File: config.mk
export PLATFORM = ihp-sg13g2
export DESIGN_NAME = regfile_cmd_ctrl
export DESIGN_NICKNAME = d
export VERILOG_FILES = /design/src/rtl/regfile_cmd_ctrl.sv
export SDC_FILE = /design/constraint.sdc
export NUM_CORES = 1
export LEC_CHECK = 0
export ABC_AREA = 1
export BUFFER_PORTS_ARGS = -buffer_cell sg13g2_buf_2
export CAP_MARGIN = 10
export CORE_ASPECT_RATIO = 1.1
export CORE_UTILIZATION = 49
export CTS_CLUSTER_DIAMETER = 30
export DETAILED_ROUTE_END_ITERATION = 8
export GPL_ROUTABILITY_DRIVEN = 1
export PLACE_DENSITY = 0.77
export SKIP_CTS_REPAIR_TIMING = 1
export SLEW_MARGIN = 20
export SYNTH_ARGS = -nofsm -noshare
export SYNTH_HDL_FRONTEND = slang
export SYNTH_SLANG_ARGS = --single-unit
File: constraint.sdc
create_clock -name clk -period 1.22 [get_ports clk]
set_input_delay 0.061 -clock clk [delete_from_list [all_inputs] [get_ports clk]]
set_output_delay 0.061 -clock clk [all_outputs]
set_load 0.005 [all_outputs]
File: src/rtl/regfile_cmd_ctrl.sv
// Command initiator for the configuration register file: parses write/read
// frames from the serial front end, strobes the register file, returns a response byte.
//
// state     | meaning
// IDLE      | waiting for an opcode byte
// GET_ADDR  | waiting for the address byte
// GET_DATA  | waiting for the write data byte
// CHECK     | address range check
// DO_WRITE  | write strobe to the register file
// DO_READ   | read strobe to the register file
// READ_WAIT | capture registered readback
// SEND      | response byte offered until accepted
module regfile_cmd_ctrl #(
  parameter int         NUMREGS  = 16,
  parameter int         TIMEOUT  = 1024,
  parameter logic [7:0] ACK_BYTE = 8'hA5,
  parameter logic [7:0] NAK_BYTE = 8'h5A
) (
  input  logic       clk,
  input  logic       reset_n,
  input  logic [7:0] rx_data,
  input  logic       rx_valid,
  output logic [7:0] tx_data,
  output logic       tx_valid,
  input  logic       tx_ready,
  output logic [7:0] write_addr,
  output logic [7:0] write_data,
  output logic       write,
  output logic [7:0] read_addr,
  output logic       read,
  input  logic [7:0] read_data,
  output logic       busy,
  output logic [7:0] err_count
);

  localparam logic [2:0] S_IDLE      = 3'd0;
  localparam logic [2:0] S_GET_ADDR  = 3'd1;
  localparam logic [2:0] S_GET_DATA  = 3'd2;
  localparam logic [2:0] S_CHECK     = 3'd3;
  localparam logic [2:0] S_DO_WRITE  = 3'd4;
  localparam logic [2:0] S_DO_READ   = 3'd5;
  localparam logic [2:0] S_READ_WAIT = 3'd6;
  localparam logic [2:0] S_SEND      = 3'd7;

  localparam logic [7:0] OP_WRITE = 8'h57;
  localparam logic [7:0] OP_READ  = 8'h52;

  localparam int unsigned NUMREGS_U = NUMREGS;
  localparam int          CNT_W     = $clog2(TIMEOUT);
  localparam logic [CNT_W-1:0] CNT_LAST = CNT_W'(TIMEOUT - 1);

  logic [2:0]       state;
  logic             is_write;
  logic [7:0]       addr_q;
  logic [7:0]       data_q;
  logic [CNT_W-1:0] timer;
  logic             addr_ok;
  logic             timed_out;
  logic             opcode_ok;
  logic             err_inc;

  assign addr_ok   = ({24'd0, addr_q} < NUMREGS_U);
  assign timed_out = !rx_valid && (timer == CNT_LAST);
  assign opcode_ok = (rx_data == OP_WRITE) || (rx_data == OP_READ);

  assign write    = (state == S_DO_WRITE);
  assign read     = (state == S_DO_READ);
  assign tx_valid = (state == S_SEND);
  assign busy     = (state != S_IDLE);

  // All error sources of one cycle collapse into a single increment.
  always_comb begin
    err_inc = 1'b0;
    unique case (state)
      S_IDLE:                 err_inc = rx_valid && !opcode_ok;
      S_GET_ADDR, S_GET_DATA: err_inc = timed_out;
      S_CHECK:                err_inc = rx_valid || !addr_ok;
      default:                err_inc = rx_valid;
    endcase
  end

  always_ff @(posedge clk or negedge reset_n) begin
    if (!reset_n) begin
      err_count <= 8'h00;
    end else if (err_inc && (err_count != 8'hFF)) begin
      err_count <= err_count + 8'h01;
    end
  end

  always_ff @(posedge clk or negedge reset_n) begin
    if (!reset_n) begin
      state      <= S_IDLE;
      is_write   <= 1'b0;
      addr_q     <= 8'h00;
      data_q     <= 8'h00;
      timer      <= '0;
      tx_data    <= 8'h00;
      write_addr <= 8'h00;
      write_data <= 8'h00;
      read_addr  <= 8'h00;
    end else begin
      timer <= '0;
      unique case (state)
        S_IDLE: begin
          if (rx_valid && opcode_ok) begin
            is_write <= (rx_data == OP_WRITE);
            state    <= S_GET_ADDR;
          end
        end
        S_GET_ADDR: begin
          if (rx_valid) begin
            addr_q <= rx_data;
            state  <= is_write ? S_GET_DATA : S_CHECK;
          end else if (timed_out) begin
            state <= S_IDLE;
          end else begin
            timer <= timer + 1'b1;
          end
        end
        S_GET_DATA: begin
          if (rx_valid) begin
            data_q <= rx_data;
            state  <= S_CHECK;
          end else if (timed_out) begin
            state <= S_IDLE;
          end else begin
            timer <= timer + 1'b1;
          end
        end
        S_CHECK: begin
          if (!addr_ok) begin
            tx_data <= NAK_BYTE;
            state   <= S_SEND;
          end else if (is_write) begin
            write_addr <= addr_q;
            write_data <= data_q;
            state      <= S_DO_WRITE;
          end else begin
            read_addr <= addr_q;
            state     <= S_DO_READ;
          end
        end
        S_DO_WRITE: begin
          tx_data <= ACK_BYTE;
          state   <= S_SEND;
        end
        S_DO_READ: begin
          state <= S_READ_WAIT;
        end
        S_READ_WAIT: begin
          tx_data <= read_data;
          state   <= S_SEND;
        end
        S_SEND: begin
          if (tx_ready) begin
            state <= S_IDLE;
          end
        end
        default: begin
          state <= S_IDLE;
        end
      endcase
    end
  end

endmodule

==> results of run 1 <==
-- through the flow --
stage               worst slack, ns  TNS [ns]  hold WS (ns)
detailed placement           0.0114         0         0.257
finish                       0.0474         0         0.195
CTS                         0.00751         0       -0.0955
floorplan                    0.0762         0         0.158
global route                -0.0735    -0.572         0.211
global placement             0.0341         0         0.249
-- logic make-up (layout without fill, tap and decap cells) --
logic type	Yosys count	after routing	synth area share
flops	70	70	0.620
mux	8	8	0.0262
compound gates	51	51	0.0859
simple gates	134	134	0.201
xor+xnor	3	3	0.00787
buf+inv	54	203	0.0587
-- layer usage --
| metal | GRT usage | part of all wire |
|---|---|---|
| Metal2 | 0.182 | 0.56 |
| Metal5 | 0 | 0 |
| Metal3 | 0.104 | 0.41 |
| Metal4 | 0 | 0.031 |
-- worst max-delay path, stage by stage, from the launching register on --
cell and delay (ns):
dfrbpq_2 0.20, nand2_2 0.06, nor3_2 0.08, nand4_1 0.15
nor3_2 0.13, nand3_1 0.11, nand2_2 0.09, buf_2 0.10
nand3_1 0.08, nand2_1 0.05
-- state kept, by name, indices dropped and copies added (netlist names) --
signal      cells
tx_data         8
addr_q          8
write_data      8
state           3
read_addr       8
data_q          8
is_write        1
write_addr      8
err_count       8
timer          10
-- layout make-up --
type / instances / area, um^2
Fill cell: 527 / 3860
Timing Repair Buffer: 129 / 1240
Sequential cell: 70 / 3440
Clock inverter: 10 / 54.4
Multi-Input combinational cell: 196 / 1800
Inverter: 47 / 258
Clock buffer: 17 / 392
-- power breakdown --
| group | total, mW | internal, mW | switching [mW] |
|---|---|---|---|
| logic | 1.43 | 0.613 | 0.821 |
| clock network | 1.63 | 1.01 | 0.618 |
| registers | 4.13 | 3.92 | 0.210 |
| total | 7.19 | 5.54 | 1.65 |
-- how the worst min path moves through the flow --
stage / end / startpoint / cells after the start
after CTS: tx_data[4] / read_data[4] / 3
after detailed placement: tx_data[6] / read_data[6] / 3
after floorplan: addr_q[0] / reset_n / 0
after global placement: tx_data[4] / read_data[4] / 3
final: is_write / rx_data[6] / 7
after global routing: is_write / rx_data[6] / 7
-- cells in the final DEF, fill, tap and decap left out, drive strengths merged, types with 8 or more instances in the layout --
master / n
buf: 126
inv: 57
dlygate4sd3: 20
nand3: 12
nor2b: 10
a21oi: 10
o21ai: 35
mux2: 8
nor2: 32
nand2: 58
dfrbpq: 70
nor3: 16
==> results.tsv, run 1 <==
metric	value	unit
ys_types	25	
worst_clock_skew	0.00393	ns
hold_violations	0	
post-route-util	0.650	
cts.sink_count	70	
end_kind	flip-flop	
cts_buffers	17	
drt_iter0_drc	148	
place_inst	419	
regToRegEndpoint	err_count[6]	
grt_pass1_wl	15500	um
yosys-top-cells-count	dfrbpq_1, nand2_1, inv_1, o21ai_1, nor2_1	
slew_violations	0	
fanout_violations	1	
overflow	0	
placed_area	6350	um^2
hpwl	7560	um
metal2Wirelength	5710	um
slew_headroom	0.909	
r2r_cells	9	
regToRegSetupSlack	0.05	ns
drt_wl_total	10100	um
port_buffers	63	
syn-cell-area	5530	um^2
h-tree-depth	4	
io_pins	64	
metal3WireLength	4120	um
die_w	136	um
ys.flop_type	dfrbpq_1	
insertion_delay	0.33	ns
grtUsageTotal	0.0696	
via_per_inst	5.45	
cap_violations	0	
antenna_found_initial	0	
fin_crit	1.17	ns
seq_area_frac_synth	0.620	
startpoint	timer[0]	
r2r-start	timer[0]	
cts_root_buf	buf_4	
grt_pass1_vias	2530	
synth_warnings	1	
rsz0062_at_grt	true	
syn_nets	340	
synth_top_area_frac	0.620	
diodes	0	
power_density	1000	nW/um^2
syn2layout_area_growth	29.9	%
drc_errors	0	
fp.dieArea	20000	um^2
ant_nets	0	
violations	max-fanout violations	
p_leak	292	nW
tightestPinTransition	0.228	ns
routed-wl-metal4	313	um
syn_area_per_cell	17.3	um^2
worstSetupPathType	reg -> reg	
rows	29	
die_h	146	um
synth_most_common_cell	dfrbpq_1	
layout.nets	481	
crit_path_max_fanout	7	
synth.area.top_cells	dfrbpq_1, nand2_1, o21ai_1	
clk_path_buf_depth	2	
arrival	1.39	ns
drive_above_1_share	0.232	
clock.fmax	853	MHz
drt-wirelength-per-cell	21.6	um
status	finished, violations left	
setup_violations	0	
cts_tree	done	
firstDrtPassIters	4	
grt_max_degree	17	
crit_path_end	err_count[6]	
fin_cells	469	
cp.required	1.43	ns
yosysTopAreaCell	dfrbpq_1	
clkTransAtPathRegs	0.03	ns
synth-seq-cells	70	
initial_core_util	0.500	
fin_crit_sh	0.961	
irDropWorstVdd	0.0120	V
power	7.19	mW
syn_inst	320	
via_count	2555	
design.core.area	11000	um^2
cp-start-kind	flip-flop	
place.gp.congestion	0.484	
n_tap_cell	0	
hold_class	in -> reg	
fin_area	7190	um^2
Note: power is estimated with default switching activity, not from simulation.
==> inputs of run 2 (changes only) <==
CELL_PAD_IN_SITES_DETAIL_PLACEMENT = 1   (was not set)
CELL_PAD_IN_SITES_GLOBAL_PLACEMENT = 2   (was not set)
CORE_UTILIZATION = 36   (was 49)
PLACE_DENSITY = not set   (was 0.77)
PLACE_DENSITY_LB_ADDON = 0.1   (was not set)
clock period = 1.23 ns   (was 1.22 ns; I/O delays follow)
==> run 2 against run 1 <==
Effect of this change:
- the flow still finishes with violations (max-fanout violations)
- worst setup slack got worse by 0.029 ns
- critical path depth up 1
- design area rose by 0.93%
- largest cell class unchanged
- largest power group unchanged
==> results.tsv, run 2 (same netlist as run 1, synthesis figures left out) <==
metric	value	unit	change
hold_class	in -> async		
power	7.20	mW	+0.12%
clock.fmax	825	MHz	-3.2%
grtUsageTotal	0.0607		-0.00886
slew_headroom	0.902		-0.00668
fanout_violations	1		unchanged
violations	max-fanout violations		
place_inst	424		+1.2%
power_density	993	nW/um^2	-0.81%
cts_tree	done		
io_pins	64		unchanged
fin_area	7250	um^2	+0.93%
regToRegEndpoint	timer[8]		
overflow	0		unchanged
grt_pass1_wl	17100	um	+10%
hpwl	8340	um	+10%
tightestPinTransition	0.245	ns	+0.0168 ns
rows	34		+17%
insertion_delay	0.34	ns	about the same
place.gp.congestion	0.502		+3.7%
drt_iter0_drc	50		-66%
p_leak	492	nW	+69%
clkTransAtPathRegs	0.03	ns	about the same
drive_above_1_share	0.229		-0.00390
post-route-util	0.480		-0.170
regMostFlops	timer		
cp.required	1.45	ns	+0.02 ns
r2r-start	timer[0]		
port_buffers	63		unchanged
placed_area	6420	um^2	+1.2%
final_cell_mix	buf_2, dfrbpq_1, inv_1		
end_kind	flip-flop		
slew_violations	0		unchanged
cap_violations	0		unchanged
seqPwrFrac	0.566		-0.008
crit_path_max_fanout	3		-4
irDropWorstVdd	0.0110	V	-8.5%
nFillCells	1044		+98%
layout.nets	489		+1.7%
fp.dieArea	25300	um^2	+27%
h-tree-depth	4		unchanged
p_comb_frac	0.206		+0.007
grt_max_degree	17		unchanged
die_h	165	um	+13%
setup_tns	0	ns	unchanged
cp-start-kind	flip-flop		
cts_root_buf	buf_4		
hold_violations	0		unchanged
arrival	1.43	ns	+0.04 ns
r2r_cells	10		+1
setup_violations	0		unchanged
grt_pass1_vias	2794		+10%
regToRegSetupSlack	0.02	ns	-0.03 ns
firstDrtPassIters	4		unchanged
die_w	153	um	+12%
fin_crit	1.21	ns	+0.0393 ns
status	finished, violations left		
switchingPower	1.65	mW	+0.36%
drt-wirelength-per-cell	23.0	um	+6.6%
drc_errors	0		unchanged
antenna_found_initial	0		unchanged
power.internal	5.54	mW	about the same
fin_cells	477		+1.7%
cts.sink_count	70		unchanged
cts_buffers	17		unchanged
fin_crit_sh	0.985		+0.0242
syn2layout_area_growth	31.1	%	
clk_path_buf_depth	2		unchanged
layout_commonest_cell	buf_2		
design.core.area	15100	um^2	+37%
ant_nets	0		unchanged
rsz0062_at_grt	true		
via_count	2501		-2.1%
via_per_inst	5.24		-3.8%
n_tap_cell	0		unchanged
clkPwrFrac	0.228		about the same
initial_core_util	0.366		-0.135
largest_reg_flops	10		unchanged
worstSetupPathType	reg -> reg		
diodes	0		unchanged
worst_clock_skew	0.00530	ns	+0.00137 ns
swShare	0.230		+0.000551
drt_wl_total	11000	um	+8.4%
## run 2: cell count changes in the layout (fill, tap and decap cells not counted), sizes merged
cell	before	now
buf	126	136
dlygate4sd3	20	18
## run 2: final cells by class
cell class	count	area, um^2	area share
Clock inverter	10	54.4	0.00751
Timing Repair Buffer	137	1320	0.182
Sequential cell	70	3430	0.474
Clock buffer	17	392	0.0540
Inverter	47	256	0.0353
Multi-Input combinational cell	196	1800	0.248
## run 2: worst max-delay path by stage
stage | startpoint | end | slack, ns | depth (start not counted)
3_5_place_dp | rx_data[3] | err_count[2] | -0.001 | 11
2_1_floorplan | timer[0] | err_count[5] | 0.09 | 10
4_1_cts | timer[2] | err_count[2] | -0.003 | 10
3_3_place_gp | rx_data[3] | err_count[2] | 0.01 | 11
6_report | timer[0] | timer[8] | 0.02 | 10
5_1_grt | timer[0] | err_count[4] | -0.10 | 9
## run 2: through the flow
stage	hold WS (ns)	worst slack, ns
floorplan	0.159	0.0862
global placement	0.250	0.00966
detailed placement	0.254	-0.00140
CTS	-0.0962	-0.00336
global route	0.0944	-0.105
finish	0.0911	0.0181
## run 2: routing by layer
metal | global-route usage | vias to the layer above | routed length [um]
Metal1 | - | 1399 | -
Metal2 | 0.147 | 1096 | 5870
Metal3 | 0.102 | 6 | 5040
Metal4 | 0 | 0 | 76
Metal5 | 0 | - | 0
## run 2: power by group through the flow
| stage | combinational [mW] | sequential [mW] | clock, mW |
|---|---|---|---|
| floorplan | 0.772 | 4.08 | 0 |
| global placement | 1.43 | 4.09 | 0 |
| detailed placement | 1.46 | 4.10 | 0 |
| CTS | 1.47 | 4.07 | 1.68 |
| global route | 1.71 | 4.12 | 1.78 |
| finish | 1.49 | 4.07 | 1.64 |
## run 2: critical path: stages, from the launching register on
cell and delay, ns:
dfrbpq_2 0.19, nand2_2 0.06, nor3_2 0.11, nand4_1 0.16, nor3_2 0.16, buf_1 0.10, buf_1 0.06, buf_1 0.07
buf_1 0.08, buf_1 0.08, nor3_1 0.04
